===== src/rtl/pci_pkg.sv =====
// PCI shared definitions: bus commands, completion status, initiator states.
// Imported by the initiator and the target block.
package pci_pkg;

    localparam logic [3:0] CMD_IO_RD  = 4'b0010;
    localparam logic [3:0] CMD_IO_WR  = 4'b0011;
    localparam logic [3:0] CMD_MEM_RD = 4'b0110;
    localparam logic [3:0] CMD_MEM_WR = 4'b0111;
    localparam logic [3:0] CMD_CFG_RD = 4'b1010;
    localparam logic [3:0] CMD_CFG_WR = 4'b1011;

    typedef enum logic [1:0] {
        ST_OK     = 2'b00,
        ST_MABORT = 2'b01,
        ST_TABORT = 2'b10,
        ST_RETRY  = 2'b11
    } status_e;

    typedef enum logic [2:0] {
        S_IDLE,
        S_ARB,
        S_ADDR,
        S_DATA,
        S_TURN
    } state_e;

    // Every write command has bit 0 set.
    function automatic logic cmd_is_write(logic [3:0] cmd);
        return cmd[0];
    endfunction

endpackage


===== src/rtl/pci_parity.sv =====
// Even parity over one PCI phase (AD and C/BE#).
// Pure combinational, shared with the target block.
module pci_parity (
    input  logic [31:0] ad,
    input  logic [3:0]  cbe,
    output logic        par
);

    assign par = ^{ad, cbe};

endmodule


===== src/rtl/pci_initiator.sv =====
// Single-data-phase PCI bus master with split tristate pads.
// One local request in, one DONE pulse with status/read data out.
module pci_initiator
    import pci_pkg::*;
#(
    parameter int DEVSEL_TIMEOUT = 5,
    parameter int RETRY_LIMIT    = 4
) (
    input  logic        CLK,
    input  logic        RST,
    input  logic        REQ_VALID,
    output logic        REQ_READY,
    input  logic [3:0]  REQ_CMD,
    input  logic [31:0] REQ_ADDR,
    input  logic [31:0] REQ_WDATA,
    input  logic [3:0]  REQ_BE_N,
    output logic        DONE,
    output logic [31:0] RDATA,
    output logic [1:0]  STATUS,
    input  logic [31:0] AD_I,
    output logic [31:0] AD_O,
    output logic        OE_AD_N,
    output logic [3:0]  CBE_O_N,
    output logic        OE_CBE_N,
    input  logic        PAR_I,
    output logic        PAR_O,
    output logic        OE_PAR_N,
    input  logic        FRAME_I_N,
    output logic        FRAME_O_N,
    output logic        OE_FRAME_N,
    input  logic        IRDY_I_N,
    output logic        IRDY_O_N,
    output logic        OE_IRDY_N,
    input  logic        TRDY_I_N,
    input  logic        STOP_I_N,
    input  logic        DEVSEL_I_N,
    input  logic        GNT_I_N,
    output logic        REQ_O_N,
    output logic        OE_REQ_N
);

    localparam logic [7:0] DEV_LAST = 8'(DEVSEL_TIMEOUT - 1);
    localparam logic [7:0] RTY_MAX  = 8'(RETRY_LIMIT);

    state_e      state_q, state_n;
    logic [3:0]  cmd_q, cmd_n;
    logic [31:0] addr_q, addr_n;
    logic [31:0] wdata_q, wdata_n;
    logic [3:0]  be_q, be_n;
    logic [7:0]  rty_q, rty_n;
    logic [7:0]  dev_q, dev_n;

    logic [31:0] ad_o_n, rdata_n;
    logic [3:0]  cbe_o_n_n;
    logic [1:0]  status_n;
    logic        par_o_n, frame_o_n_n, irdy_o_n_n, req_o_n_n, done_n;
    logic        oe_ad_n_n, oe_cbe_n_n, oe_par_n_n;
    logic        oe_frame_n_n, oe_irdy_n_n, oe_req_n_n;

    logic        par;
    logic        wr;
    logic        unused_par;

    assign unused_par = PAR_I;
    assign wr         = cmd_is_write(cmd_q);
    assign REQ_READY  = (state_q == S_IDLE) && !DONE;

    // Address parity is computed in ADDR, data parity in DATA.
    pci_parity u_par (
        .ad  ((state_q == S_ADDR) ? addr_q : wdata_q),
        .cbe ((state_q == S_ADDR) ? cmd_q  : be_q),
        .par (par)
    );

    always_ff @(posedge CLK or negedge RST) begin
        if (!RST) begin
            state_q    <= S_IDLE;
            cmd_q      <= '0;
            addr_q     <= '0;
            wdata_q    <= '0;
            be_q       <= '0;
            rty_q      <= '0;
            dev_q      <= '0;
            AD_O       <= '0;
            CBE_O_N    <= '0;
            PAR_O      <= 1'b0;
            FRAME_O_N  <= 1'b1;
            IRDY_O_N   <= 1'b1;
            REQ_O_N    <= 1'b1;
            OE_AD_N    <= 1'b1;
            OE_CBE_N   <= 1'b1;
            OE_PAR_N   <= 1'b1;
            OE_FRAME_N <= 1'b1;
            OE_IRDY_N  <= 1'b1;
            OE_REQ_N   <= 1'b1;
            DONE       <= 1'b0;
            RDATA      <= '0;
            STATUS     <= ST_OK;
        end else begin
            state_q    <= state_n;
            cmd_q      <= cmd_n;
            addr_q     <= addr_n;
            wdata_q    <= wdata_n;
            be_q       <= be_n;
            rty_q      <= rty_n;
            dev_q      <= dev_n;
            AD_O       <= ad_o_n;
            CBE_O_N    <= cbe_o_n_n;
            PAR_O      <= par_o_n;
            FRAME_O_N  <= frame_o_n_n;
            IRDY_O_N   <= irdy_o_n_n;
            REQ_O_N    <= req_o_n_n;
            OE_AD_N    <= oe_ad_n_n;
            OE_CBE_N   <= oe_cbe_n_n;
            OE_PAR_N   <= oe_par_n_n;
            OE_FRAME_N <= oe_frame_n_n;
            OE_IRDY_N  <= oe_irdy_n_n;
            OE_REQ_N   <= oe_req_n_n;
            DONE       <= done_n;
            RDATA      <= rdata_n;
            STATUS     <= status_n;
        end
    end

    always_comb begin
        state_n      = state_q;
        cmd_n        = cmd_q;
        addr_n       = addr_q;
        wdata_n      = wdata_q;
        be_n         = be_q;
        rty_n        = rty_q;
        dev_n        = dev_q;
        ad_o_n       = AD_O;
        cbe_o_n_n    = CBE_O_N;
        par_o_n      = PAR_O;
        frame_o_n_n  = FRAME_O_N;
        irdy_o_n_n   = IRDY_O_N;
        req_o_n_n    = REQ_O_N;
        oe_ad_n_n    = OE_AD_N;
        oe_cbe_n_n   = OE_CBE_N;
        oe_par_n_n   = OE_PAR_N;
        oe_frame_n_n = OE_FRAME_N;
        oe_irdy_n_n  = OE_IRDY_N;
        oe_req_n_n   = OE_REQ_N;
        done_n       = 1'b0;
        rdata_n      = RDATA;
        status_n     = STATUS;

        unique case (state_q)
            S_IDLE: begin
                if (REQ_VALID && REQ_READY) begin
                    cmd_n      = REQ_CMD;
                    addr_n     = REQ_ADDR;
                    wdata_n    = REQ_WDATA;
                    be_n       = REQ_BE_N;
                    rty_n      = '0;
                    req_o_n_n  = 1'b0;
                    oe_req_n_n = 1'b0;
                    state_n    = S_ARB;
                end
            end
            S_ARB: begin
                if (!GNT_I_N && FRAME_I_N && IRDY_I_N) begin
                    frame_o_n_n  = 1'b0;
                    ad_o_n       = addr_q;
                    cbe_o_n_n    = cmd_q;
                    oe_frame_n_n = 1'b0;
                    oe_ad_n_n    = 1'b0;
                    oe_cbe_n_n   = 1'b0;
                    req_o_n_n    = 1'b1;
                    state_n      = S_ADDR;
                end
            end
            S_ADDR: begin
                frame_o_n_n = 1'b1;
                irdy_o_n_n  = 1'b0;
                oe_irdy_n_n = 1'b0;
                cbe_o_n_n   = be_q;
                par_o_n     = par;
                oe_par_n_n  = 1'b0;
                dev_n       = '0;
                state_n     = S_DATA;
                if (wr) begin
                    ad_o_n = wdata_q;
                end else begin
                    oe_ad_n_n = 1'b1;
                end
            end
            S_DATA: begin
                if (dev_q != 8'hFF) begin
                    dev_n = dev_q + 8'd1;
                end
                // Data parity lags the data phase by one clock.
                if (dev_q == 8'd0) begin
                    if (wr) begin
                        par_o_n = par;
                    end else begin
                        oe_par_n_n = 1'b1;
                    end
                end
                state_n = S_TURN;
                if (!DEVSEL_I_N && !TRDY_I_N) begin
                    status_n = ST_OK;
                    if (!wr) begin
                        rdata_n = AD_I;
                    end
                end else if (!DEVSEL_I_N && !STOP_I_N) begin
                    status_n = ST_RETRY;
                end else if (DEVSEL_I_N && !STOP_I_N) begin
                    status_n = ST_TABORT;
                end else if (DEVSEL_I_N && dev_q == DEV_LAST) begin
                    status_n = ST_MABORT;
                end else begin
                    state_n = S_DATA;
                end
                if (state_n == S_TURN) begin
                    irdy_o_n_n = 1'b1;
                    oe_ad_n_n  = 1'b1;
                    oe_cbe_n_n = 1'b1;
                end
            end
            S_TURN: begin
                oe_irdy_n_n  = 1'b1;
                oe_frame_n_n = 1'b1;
                oe_par_n_n   = 1'b1;
                if (STATUS == ST_RETRY && rty_q < RTY_MAX) begin
                    rty_n      = rty_q + 8'd1;
                    req_o_n_n  = 1'b0;
                    oe_req_n_n = 1'b0;
                    state_n    = S_ARB;
                end else begin
                    done_n     = 1'b1;
                    oe_req_n_n = 1'b1;
                    state_n    = S_IDLE;
                end
            end
            default: state_n = S_IDLE;
        endcase
    end

endmodule


===== config.mk =====
export PLATFORM = asap7
export DESIGN_NAME = pci_initiator
export DESIGN_NICKNAME = d
export VERILOG_FILES = /design/src/rtl/pci_pkg.sv /design/src/rtl/pci_parity.sv /design/src/rtl/pci_initiator.sv
export SDC_FILE = /design/constraint.sdc
export NUM_CORES = 1
export LEC_CHECK = 0
export ABC_CLOCK_PERIOD_IN_PS = 620
export CAP_MARGIN = 20
export CELL_PAD_IN_SITES_DETAIL_PLACEMENT = 0
export CELL_PAD_IN_SITES_GLOBAL_PLACEMENT = 1
export CORE_MARGIN = 1.2
export CORE_UTILIZATION = 54
export CORNER = BC
export CTS_CLUSTER_DIAMETER = 5
export DETAILED_ROUTE_END_ITERATION = 10
export DONT_BUFFER_PORTS = 1
export GPL_TIMING_DRIVEN = 0
export PLACE_DENSITY_LB_ADDON = 0.12
export SYNTH_ARGS = -nofsm -noshare
export SYNTH_HDL_FRONTEND = slang
export SYNTH_SLANG_ARGS = --single-unit

===== constraint.sdc =====
# times in ps, capacitances in fF
create_clock -name CLK -period 620 [get_ports CLK]
set_input_delay 124 -clock CLK [delete_from_list [all_inputs] [get_ports CLK]]
set_output_delay 124 -clock CLK [all_outputs]
set_load 1 [all_outputs]

# After elaboration in Yosys (flattened, before gate mapping)
# Index checks and enable logic that the tools add are counted.
# word_totals
output_inout_bits	82
register_bits	172
inputBits	114
wordCells	133
# classes
reduce_logical	43
mux	46
add_sub_neg	2
n_lt_le_gt_ge	1
n_eq_ne	18
n_bitwise	1
# ops
op	count
32-bit two-way mux	3
32-bit one-hot mux with 2 select lines	1
36-bit parity	1
8-bit one-hot mux with 2 select lines	2
8-bit two-way mux	3
3-bit two-way mux	7
2-bit != test, second input constant	9
3-bit AND reduction	6
8-bit by 1-bit adder with 8-bit output, second input constant	2
2-bit AND reduction	8
3-bit one-hot mux with 5 select lines	1
1-bit one-hot mux with 2 select lines	7
1-bit two-way mux	12
2-bit nonzero test	6
1-bit logical AND	9
1-bit one-hot mux with 3 select lines	3
3-bit nonzero test	3
8-bit by 3-bit equality test with 1-bit output, second input constant	1
8-bit zero test	1
8-bit by 3-bit < comparator with 1-bit output, second input constant	1
2-bit two-way mux	4
4-bit two-way mux	2
8-bit != test, second input constant	1
4-bit one-hot mux with 2 select lines	1
other kinds (10)	17

# Logic depth before layout (Yosys ltp)
# Gate-level depths: netlist of run 1.
# depth
depth_word	10
mapped_depth	10

# By module
# Synthesis of run 1 repeated with hierarchy kept, for this count alone.
# unflattened
hier_cells	909
area_unflattened_um2	133.611
# by_module_without_submodules
mod	instances	area_per_inst_um2	cells_each	seq_area_each_um2
pci_initiator	1	127.794	874	65.202
pci_parity	1	5.817	35	0.000

# Worst setup path after synthesis of run 1
# Ideal clock, no wire load.
# synth_path
path_type	in2reg
from	input GNT_I_N
to	register AD_O[10]
t_required_ps	605.2
t_arrival_ps	254.2
path_slack_ps	351.1
stages	7
path_buffers	1
cell_sequence	INVx1 > AND3x1 > AND2x2 > AO21x1 > BUFx2 > OA211x2 > AO21x1
# synth_via
elab_chain_cells	5
# synth_lines
element	line_no	rtl
start: declaration	pci_initiator.sv:37	input logic GNT_I_N,
1-bit zero test	pci_initiator.sv:163	if (!GNT_I_N && FRAME_I_N && IRDY_I_N) begin
1-bit logical AND (2 in a row)	pci_initiator.sv:163	
2-bit != test (no source line)	n/a	
3-bit AND reduction (no source line)	n/a	
end signal: assignment	pci_initiator.sv:107	AD_O <= ad_o_n;
end: declaration	pci_initiator.sv:21	output logic [31:0] AD_O,
# Every way passes these cells.
# A chain may end at the register's enable or synchronous reset.

# Worst setup path in the final report of run 1
# layout_path
from	register state_q[2]
to	output REQ_READY
# layout_via
elab_chain_cells	2
# layout_lines
element	line_no	rtl
start: declaration	pci_initiator.sv:45	state_e state_q, state_n;
start signal: assignment	pci_initiator.sv:100	state_q <= state_n;
3-bit zero test	pci_initiator.sv:66	assign REQ_READY = (state_q == S_IDLE) && !DONE;
1-bit logical AND	pci_initiator.sv:66	
end: declaration	pci_initiator.sv:12	output logic REQ_READY,
# Every way passes these cells.

==> results of run 1 <==
[area by class of cell]
class / count / area [µm²] / share of cell area, %
Buffer: 49 / 3.689 / 2.587
Clock buffer: 19 / 3.776 / 2.649
Clock inverter: 12 / 2.056 / 1.442
Inverter: 132 / 5.803 / 4.070
Multi-Input combinational cell: 507 / 51.25 / 35.95
Sequential cell: 172 / 65.20 / 45.74
Tap cell: 112 / 3.266 / 2.291
Tie cell: 172 / 7.523 / 5.277
[critical path: stages (launching register included)]
cell and delay (ps):
DFFASRHQNx1 43, BUFx3 22, AND4x1 32, BUFx2 31
BUFx2 30
[registers in the layout (all words and copies together) (netlist names), 2 cells and up]
name / count
be_q: 4
cmd_q: 4
CBE_O_N: 4
STATUS: 2
state_q: 3
addr_q: 32
wdata_q: 32
AD_O: 32
dev_q: 8
RDATA: 32
rty_q: 8
[report_power, final]
group	leakage, nW	switching, W	total (W)	internal [W]
Clock	4.55	0.000174	0.000359	0.000185
Sequential	19.7	0.000138	0.000796	0.000658
Combinational	44.0	0.000564	0.00128	0.000715
Total	68.2	0.000876	0.00243	0.00156
[metrics by stage]
stage | utilization (%) | worst slack (ps)
after floorplan | - | 351.1
after global placement | 59.38 | 329.6
after detailed placement | 59.38 | 329.8
after CTS | 61.92 | 270.7
after global routing | 61.92 | 263.7
final | 61.92 | 269.3
[metal layers]
metal	wire, µm	track usage (%)
M7	0	0
M6	0	0
M5	139	3.671
M4	328	4.637
M3	1166	18.03
M2	1041	24.61
[Yosys cell counts, drive strengths merged]
cell type,instances
OA21,10
AO21,162
MAJ,1
AO32,1
INV,132
XOR2,2
OR2,5
AND5,1
AOI21,7
NAND2,52
OR4,3
OR5,1
DFFASRHQN,172
AO221,1
XNOR2,57
AND3,46
AND4,6
NAND3,1
AOI211,1
OAI22,2
TIEHI,1
OA31,1
NOR3,1
AO22,1
BUF,49
AND2,13
NOR2,76
OAI21,6
OA211,38
OR3,11
AOI22,1
[worst max-delay path by stage]
stage	end	cells after the start	slack, ps
floorplan	AD_O[10]$_DFFE_PN0P_	7	351
global placement	AD_O[18]$_DFFE_PN0P_	7	330
detailed placement	AD_O[12]$_DFFE_PN0P_	7	330
CTS	REQ_READY	4	271
global route	REQ_READY	4	264
finish	REQ_READY	4	269
[kinds of logic after synthesis]
kind of cell	count (synthesis)	share of synthesized area [%]
AO/OA/AOI/OAI	231	17.75
AND/OR/NAND/NOR	216	15.31
buffers and inverters	181	7.534
flip-flops	172	51.75
XOR/XNOR	59	7.511
adder cells (fa/ha/maj)	1	0.1042
other	1	0.03472
==> out/results.tsv, run 1 <==
stage	metric	value	unit
finish	mostFrequentLayoutCells	172 x DFFASRHQNx1, 172 x TIEHIx1, 162 x AO21x1	
global_route	grt.total_usage	10.23	%
placed_design	dpl.hpwl	1.953	mm
power	p_total	0.002434	W
timing	post-route-period-util	56.57	%
hold_path	hp-start	rty_q[6]$_DFFE_PN0P_	
timing	relSlewSlack	1.080	%
floorplan	die_x	17.67	µm
job	drv_cap	0	
synth	yosysWarnings	1	
route	drt-initial-drc-count	187	
floorplan	rows	56	
hold_path	min_path_cells	1	
global_route	grt_first_pass_wirelength	4.101	mm
clocking	cts.htree.levels	4	
timing	rsz0062_at_grt	no	
clocking	cts_buffer_depth	2	
timing	report.final.slew_viol_count	0	
worst_setup_path	r2r_cells	9	
timing	finalSetupTns	0	ps
outcome	status	finished clean	
clocking	cts.clk_slew.worst_paths	16	ps
placed_design	port_buffers	0	
floorplan	core_area	230.2	µm²
route	wl_per_cell	2.277	µm
worst_setup_path	crit_type	register to output port	
hold_path	hold_path_end	rty_q[6]$_DFFE_PN0P_	
clocking	insertion_delay	65	ps
clocking	ctsHoldBuffers	0	
finish	antennaDiodeCount	0	
placed_design	gp_congestion	0.5520	
power	vdd_drop_max	5.690	mV
clocking	cts_inserted_buffers	17	
power	leakage	68.17	nW
worst_setup_path	timing.rr.end	PAR_O$_DFFE_PN0P_	
worst_setup_path	startpoint_type	register	
timing	setup_viol	0	
finish	fin_nets	1165	
clocking	postCtsSetupRepairBufs	0	
power	p_per_area	17070	nW/µm²
finish	area_growth	13.16	%
finish	layout.cells.non_filler	1175	
route	drc	0	
placed_design	dpl_cell_area	136.7	µm²
floorplan	die_h	17.67	µm
floorplan	io_pins	196	
worst_setup_path	endpoint_kind	output port	
synth	yosys-top-cells-area	DFFASRHQNx1 52%, AO21x1 11%, XNOR2x2 7.3%	
timing	post-route-min-period	350.7	ps
route	ant_nets	0	
synth	synth-seq-cells	172	
timing	max_freq	2851	MHz
clocking	cts_resized	0	
floorplan	dieArea	312.4	µm²
synth	syn_inst	861	
worst_setup_path	cp-startpoint	state_q[2]$_DFFE_PN0P_	
placed_design	dp.cells	1144	
clocking	cts_tree	built	
hold_path	hold_path_class	register to register	
synth	yosysSeqAreaShare	51.75	%
finish	num-fill-cells	1251	
timing	hold_viol_final	0	
worst_setup_path	worstPathMaxFanout	10	
finish	fin_area	142.6	µm²
floorplan	initial_core_util	54.72	%
finish	layout-drive-gt1-share	19.57	%
global_route	grt_pass1_vias	7426	
timing	timing.hold.ws	39.76	ps
synth	yosysTopAreaCell	DFFASRHQNx1	
clocking	cts_sinks	172	
timing	worst_pin_slew	316.5	ps
worst_setup_path	timing.rr.start	state_q[2]$_DFFE_PN0P_	
route	routed_wl	2.676	mm
worst_setup_path	worstPathRequired	496	ps
global_route	grt_max_degree	173	
worst_setup_path	r2r_setup_slack	367	ps
route	drt_pass1_iterations	4	
clocking	cts_root_buffer	BUFx4	
timing	fin_skew	6.547	ps
route	vias_per_cell	7.096	
route	num_vias	8338	
synth	netlist_area	126.0	µm²
worst_setup_path	cp_data_arrival_time	227	ps
synth	avgSynthCellArea	0.1463	µm²
synth	yosysTopAreaCellShare	51.75	%
global_route	gr-total-overflow	0	
synth	synth_cell_types	35	
(Power assumes the default switching activity.)
==> run 2: changes to the inputs <==
--- a/config.mk
+++ b/config.mk
@@ -5,12 +5,13 @@
 export SDC_FILE = /design/constraint.sdc
 export NUM_CORES = 1
 export LEC_CHECK = 0
-export ABC_CLOCK_PERIOD_IN_PS = 620
+export ABC_AREA = 1
+export ABC_CLOCK_PERIOD_IN_PS = 339
 export CAP_MARGIN = 20
 export CELL_PAD_IN_SITES_DETAIL_PLACEMENT = 0
 export CELL_PAD_IN_SITES_GLOBAL_PLACEMENT = 1
 export CORE_MARGIN = 1.2
-export CORE_UTILIZATION = 54
+export CORE_UTILIZATION = 51
 export CORNER = BC
 export CTS_CLUSTER_DIAMETER = 5
 export DETAILED_ROUTE_END_ITERATION = 10
==> constraint.sdc (replaced) <==
# times in ps, capacitances in fF
create_clock -name CLK -period 339 [get_ports CLK]
set_input_delay 67.8 -clock CLK [delete_from_list [all_inputs] [get_ports CLK]]
set_output_delay 67.8 -clock CLK [all_outputs]
set_load 1 [all_outputs]
==> run 2 against run 1 <==
  * First-iteration DRC count decreased by 25%
  * Die area increased by 6.0%
  * Final area grew 1.8%
  * Clock power up 86%
  * Routed wire length up 1.2%
  * Area after synthesis grew 0.98%
  * Synthesized cell count down 1.6%
  * Flip-flop and latch count is the same
==> out/results.tsv, run 2 <==
stage	metric	value	unit
outcome	status	finished clean	
finish	area_growth	14.06	%
power	clockPowerShare	14.9	%
hold_path	hold_path_class	primary input to register	
clocking	cts_sinks	172	
timing	hold_viol_final	0	
synth	synth-seq-cells	172	
global_route	gr-total-overflow	0	
timing	rsz0062_at_grt	no	
power	switching_share	37.62	%
route	wl_m3	1.182	mm
worst_setup_path	slowest_delay	64	ps
route	drc	0	
floorplan	die_x	18.19	µm
synth	yosysTopAreaCell	DFFASRHQNx1	
clocking	cts.htree.levels	4	
synth	synth_common_cells	172 x AO21x1, 172 x DFFASRHQNx1, 107 x INVx1, 106 x NOR2x1, 44 x AND3x1	
floorplan	initial_core_util	52.61	%
timing	setup_viol	0	
worst_setup_path	cpMaxStageDelayCell	DFFASRHQNx1	
power	seqPwrFrac	32.5	%
timing	timing.hold.ws	2.403	ps
worst_setup_path	r2r_cells	10	
floorplan	core_area	241.8	µm²
timing	relSlewSlack	22.78	%
synth	yosysTopAreaCellShare	51.25	%
clocking	cts_buffer_depth	2	
power	intPower	0.002801	W
power	p_total	0.004490	W
global_route	grt_max_degree	138	
route	wl_m2	1.038	mm
worst_setup_path	timing.rr.start	state_q[2]$_DFFE_PN0P_	
clocking	postCtsSetupRepairBufs	0	
floorplan	rows	57	
placed_design	port_buffers	0	
timing	post-route-min-period	287.8	ps
worst_setup_path	timing.rr.end	PAR_O$_DFFE_PN0P_	
job	drv_cap	0	
floorplan	dieArea	331.0	µm²
synth	avgSynthCellArea	0.1502	µm²
timing	report.final.slew_viol_count	0	
placed_design	dpl.hpwl	1.978	mm
power	power_frac_comb	52.6	%
clocking	cts.clk_slew.worst_paths	17	ps
clocking	cts_inserted_buffers	17	
worst_setup_path	crit_chain	NAND2x2, NOR2x2, BUFx12f, BUFx12f, AO21x1, XOR2x2, XOR2x2, XOR2x1, XOR2x1, AOI21x1	
timing	post-route-period-util	84.88	%
placed_design	gp_congestion	0.5372	
placed_design	dpl_worst_slack	52.11	ps
route	vias_per_cell	6.914	
global_route	grt_pass1_vias	7444	
finish	mostFrequentLayoutCells	172 x DFFASRHQNx1, 172 x TIEHIx1, 172 x AO21x1	
finish	fin_nets	1160	
power	p_per_area	30940	nW/µm²
hold_path	min_path_cells	1	
worst_setup_path	worstPathMaxFanout	10	
route	num_vias	8110	
worst_setup_path	worstPathRequired	392	ps
placed_design	dpl_cell_area	138.0	µm²
clocking	insertion_delay	64	ps
synth	syn_inst	847	
route	drt_pass1_iterations	4	
worst_setup_path	endpoint_kind	register	
synth	yosysSeqAreaShare	51.25	%
timing	fin_ws	51.25	ps
hold_path	hp-start	REQ_ADDR[27]	
clocking	cts_tree	built	
synth	yosys-top-cells-area	DFFASRHQNx1 51%, AO21x1 12%, NOR2x1 7.3%	
route	wl_m4	334	µm
floorplan	die_h	18.19	µm
power	vdd_drop_max	16.87	mV
power	leakage	65.76	nW
worst_setup_path	crit_cells	10	
global_route	grt_first_pass_wirelength	4.053	mm
synth	synth_cell_types	31	
synth	netlist_area	127.2	µm²
route	drt-initial-drc-count	141	
clocking	cts_root_buffer	BUFx4	
route	wl_per_cell	2.308	µm
hold_path	hold_path_end	addr_q[27]$_DFFE_PN0P_	
synth	yosysWarnings	1	
timing	max_freq	3475	MHz
finish	antennaDiodeCount	0	
worst_setup_path	crit_type	register to register	
timing	fin_skew	4.390	ps
worst_setup_path	crit_buf_inv	2	
finish	fin_area	145.1	µm²
global_route	grt.total_usage	9.893	%
power	switching_power	0.001689	W
route	routed_wl	2.707	mm
finish	layout-drive-gt1-share	17.85	%
timing	finalSetupTns	0	ps
worst_setup_path	cp_data_arrival_time	340	ps
floorplan	io_pins	196	
worst_setup_path	path_delay_family	XOR/XNOR gates	
worst_setup_path	startpoint_type	register	
worst_setup_path	r2r_setup_slack	51	ps
timing	worst_pin_slew	247.1	ps
route	ant_nets	0	
synth	ys.flop_type	DFFASRHQNx1	
synth	ys_async_sr_fraction	100.0	%
==> run 2: cell count changes in the layout (fill, tap and decap cells not counted), moves of 24 or more <==
cell and change:
AND2x2 +31, AOI211x1 +31, INVx1 -24, NOR2x1 +30, OA211x2 -37, XNOR2x2 -40
XOR2x2 +29
==> run 2: what timing repair did <==
item                       CTS  global route
setup endpoints to repair    0             0
hold endpoints to repair   137             7
hold buffers                 2             7
==> run 2: layer usage <==
metal | vias up | part of all wire (%) | GRT usage [%]
M4 | 122 | 12 | 4.852
M2 | 4565 | 38 | 23.01
M1 | 2944 | - | -
M5 | 0 | 5.6 | 3.666
M3 | 479 | 44 | 17.75
M7 | - | 0 | 0
M6 | 0 | 0 | 0
==> run 2: worst max path at each step <==
stage	from	endpoint
after global placement	state_q[2]$_DFFE_PN0P_	PAR_O$_DFFE_PN0P_
final	state_q[2]$_DFFE_PN0P_	PAR_O$_DFFE_PN0P_
after floorplan	state_q[2]$_DFFE_PN0P_	PAR_O$_DFFE_PN0P_
after detailed placement	state_q[2]$_DFFE_PN0P_	PAR_O$_DFFE_PN0P_
after CTS	state_q[2]$_DFFE_PN0P_	PAR_O$_DFFE_PN0P_
after global routing	state_q[2]$_DFFE_PN0P_	PAR_O$_DFFE_PN0P_
==> run 2: final cells by class <==
class / count / area, µm²
clock buffer: 19 / 3.616
tie: 172 / 7.523
tap: 114 / 3.324
buffer: 47 / 4.024
clock inverter: 13 / 2.712
inverter: 108 / 4.753
fill: 1365 / 96.72
timing repair buffer: 9 / 0.7582
sequential: 172 / 65.20
multi-input combinational: 519 / 53.20
==> run 2: through the flow <==
step | util (%) | std cells
after detailed placement | 57.07 | 1132
final | 60.00 | 1173
after global routing | 60.00 | 1173
after global placement | 57.07 | 1132
after CTS | 59.79 | 1166
after floorplan | - | 1018
==> run 2: cells by family after synthesis <==
kind of cell	count (synthesis)	synth area share, %
buffers and inverters	155	6.899
XOR/XNOR	52	6.601
AND/OR/NAND/NOR	241	16.94
flip-flops	172	51.25
other	1	0.03438
AO/OA/AOI/OAI	226	18.28
==> run 2: power groups by stage <==
stage               combinational [W]  sequential [W]  clock [W]
detailed placement            0.00236         0.00148          0
global route                  0.00247         0.00148   0.000698
finish                        0.00236         0.00146   0.000668
CTS                           0.00238         0.00146   0.000674
global placement              0.00235         0.00148          0
floorplan                     0.00218         0.00145          0
==> run 2: worst reg2reg max path, stage by stage (launching register included) <==
cell and delay, ps:
DFFASRHQNx1 64, NAND2x2 26, NOR2x2 30, BUFx12f 27, BUFx12f 16, AO21x1 17
XOR2x2 25, XOR2x2 21, XOR2x1 20, XOR2x1 21, AOI21x1 10
==> run 3: changes to the inputs <==
--- a/config.mk
+++ b/config.mk
@@ -5,8 +5,8 @@
 export SDC_FILE = /design/constraint.sdc
 export NUM_CORES = 1
 export LEC_CHECK = 0
-export ABC_AREA = 1
-export ABC_CLOCK_PERIOD_IN_PS = 339
+export ABC_AREA = 0
+export ABC_CLOCK_PERIOD_IN_PS = 300
 export CAP_MARGIN = 20
 export CELL_PAD_IN_SITES_DETAIL_PLACEMENT = 0
 export CELL_PAD_IN_SITES_GLOBAL_PLACEMENT = 1
==> constraint.sdc (replaced) <==
# times in ps, capacitances in fF
create_clock -name CLK -period 300 [get_ports CLK]
set_input_delay 60 -clock CLK [delete_from_list [all_inputs] [get_ports CLK]]
set_output_delay 60 -clock CLK [all_outputs]
set_load 1 [all_outputs]
==> run 3 against run 2 <==
  * Core utilization grew 2.0 points
  * Critical endpoint is now REQ_READY
  * Sequential power grew 12%
  * Critical path type is now register to output port
  * Clock-buffer cell count is the same
  * Routed wire length grew 2.1%
  * Register-to-register slack lost 3 ps
  * Flip-flop and latch count is the same
==> out/results.tsv, run 3 (same netlist as run 1, synthesis figures left out) <==
stage	metric	value	unit
finish	fin_util	61.98	%
clocking	cts_inserted_buffers	17	
power	clockPowerShare	15.2	%
worst_setup_path	crit_type	register to output port	
finish	fin_area	149.4	µm²
power	p_per_area	34200	nW/µm²
timing	finalSetupTns	0	ps
placed_design	gp_congestion	0.5554	
global_route	grt.total_usage	10.09	%
floorplan	io_pins	196	
timing	relSlewSlack	20.32	%
timing	post-route-period-util	94.22	%
power	leakage	72.25	nW
global_route	grt_pass1_vias	7732	
timing	rsz0062_at_grt	no	
placed_design	dpl_worst_slack	54.78	ps
worst_setup_path	cp-startpoint	state_q[2]$_DFFE_PN0P_	
timing	fin_skew	4.862	ps
finish	mostFrequentLayoutCells	172 x DFFASRHQNx1, 172 x TIEHIx1, 162 x AO21x1	
worst_setup_path	worstPathRequired	240	ps
route	drt_pass1_iterations	4	
timing	max_freq	3538	MHz
power	power_frac_comb	52.6	%
finish	num-fill-cells	1323	
worst_setup_path	cp_data_arrival_time	223	ps
clocking	cts.htree.levels	4	
route	ant_nets	0	
clocking	cts_root_buffer	BUFx4	
timing	report.final.slew_viol_count	0	
hold_path	hold_path_class	primary input to register	
timing	fin_ws	17.34	ps
clocking	cts_buffer_depth	2	
worst_setup_path	worstPathMaxFanout	10	
finish	regArea	65.20	µm²
floorplan	dieArea	328.2	µm²
power	switching_power	0.001858	W
clocking	cts_sinks	172	
placed_design	port_buffers	0	
power	seqPwrFrac	32.1	%
route	routed_wl	2.763	mm
power	intPower	0.003250	W
worst_setup_path	endpoint_kind	output port	
floorplan	rows	57	
route	drc	0	
route	num_vias	8677	
worst_setup_path	timing.rr.start	state_q[2]$_DFFE_PN0P_	
hold_path	hp-start	STOP_I_N	
floorplan	initial_core_util	52.27	%
outcome	status	finished clean	
worst_setup_path	startpoint_type	register	
finish	antennaDiodeCount	0	
clocking	cts_tree	built	
route	vias_per_cell	6.942	
clocking	cts.clk_slew.worst_paths	15	ps
finish	area_growth	18.56	%
placed_design	dpl_cell_area	136.8	µm²
floorplan	core_area	241.0	µm²
timing	worst_pin_slew	255.0	ps
clocking	insertion_delay	65	ps
global_route	grt_first_pass_wirelength	4.171	mm
finish	layout-drive-gt1-share	24.74	%
power	vdd_drop_max	10.06	mV
power	switching_share	36.37	%
timing	setup_viol	0	
finish	fin_nets	1237	
job	drv_cap	0	
route	drt-initial-drc-count	217	
route	wl_per_cell	2.210	µm
placed_design	dpl.hpwl	1.985	mm
floorplan	die_x	18.12	µm
timing	hold_viol_final	0	
floorplan	die_h	18.12	µm
timing	post-route-min-period	282.7	ps
finish	multi_input_area	51.25	µm²
global_route	grt_max_degree	173	
global_route	gr-total-overflow	0	
==> run 3: power groups by stage <==
| stage | registers [W] | clock network [W] | logic [W] |
|---|---|---|---|
| floorplan | 0.00163 | 0 | 0.00241 |
| global placement | 0.00166 | 0 | 0.00263 |
| detailed placement | 0.00166 | 0 | 0.00264 |
| CTS | 0.00164 | 0.000785 | 0.00269 |
| global route | 0.00167 | 0.000814 | 0.00281 |
| finish | 0.00164 | 0.000778 | 0.00269 |
==> run 3: worst paths after layout <==
kind | end | cells past startpoint | slack, ps
worst max register to register | PAR_O$_DFFE_PN0P_ | 9 | 49
max in group asynchronous | cmd_q[2]$_DFFE_PN0P_ | 4 | 166
worst min register to register | rty_q[6]$_DFFE_PN0P_ | 1 | 40
worst min-delay path | STATUS[1]$_DFFE_PN0P_ | 2 | 4
min in group asynchronous | rty_q[5]$_DFFE_PN0P_ | 3 | 18
worst max-delay path | REQ_READY | 4 | 17
==> run 3: area by class of cell <==
| cell class | instances | share of cell area (%) |
|---|---|---|
| Clock buffer | 19 | 2.567 |
| Clock inverter | 13 | 1.942 |
| Tie cell | 172 | 5.037 |
| Sequential cell | 172 | 43.65 |
| Buffer | 49 | 2.469 |
| Timing Repair Buffer | 72 | 3.914 |
| Tap cell | 114 | 2.225 |
| Inverter | 132 | 3.885 |
| Multi-Input combinational cell | 507 | 34.31 |
==> run 3: metrics by stage <==
stage / hold slack, ps / power [W] / std cells
after floorplan: 34.21 / 0.004039 / 1032
after global placement: 38.74 / 0.004287 / 1146
after detailed placement: 39.18 / 0.004306 / 1146
after CTS: 2.096 / 0.005122 / 1246
after global routing: 0.2317 / 0.005292 / 1250
final: 3.787 / 0.005108 / 1250
==> run 3: per-layer routing <==
layer  wire length [µm]  track usage, %  vias to the layer above  share of wire, %
M1                    -               -                     3127                 -
M2                 1045           24.46                     4855                38
M3                 1233           18.40                      597                45
M4                  365           4.431                       98                13
M5                  119           2.823                        0               4.3
M6                    0               0                        0                 0
M7                    0               0                        -                 0
==> run 3: repair_timing <==
| action | 4_1_cts | 5_1_grt |
|---|---|---|
| endpoints found under the hold margin | 239 | 7 |
| hold buffers | 68 | 2 |
| setup buffers | 0 | 0 |
==> run 3: worst max-delay path, stage by stage (launching register included) <==
cell and delay [ps]:
DFFASRHQNx1 44, BUFx3 23, AND4x1 31, BUFx2 30, BUFx2 29
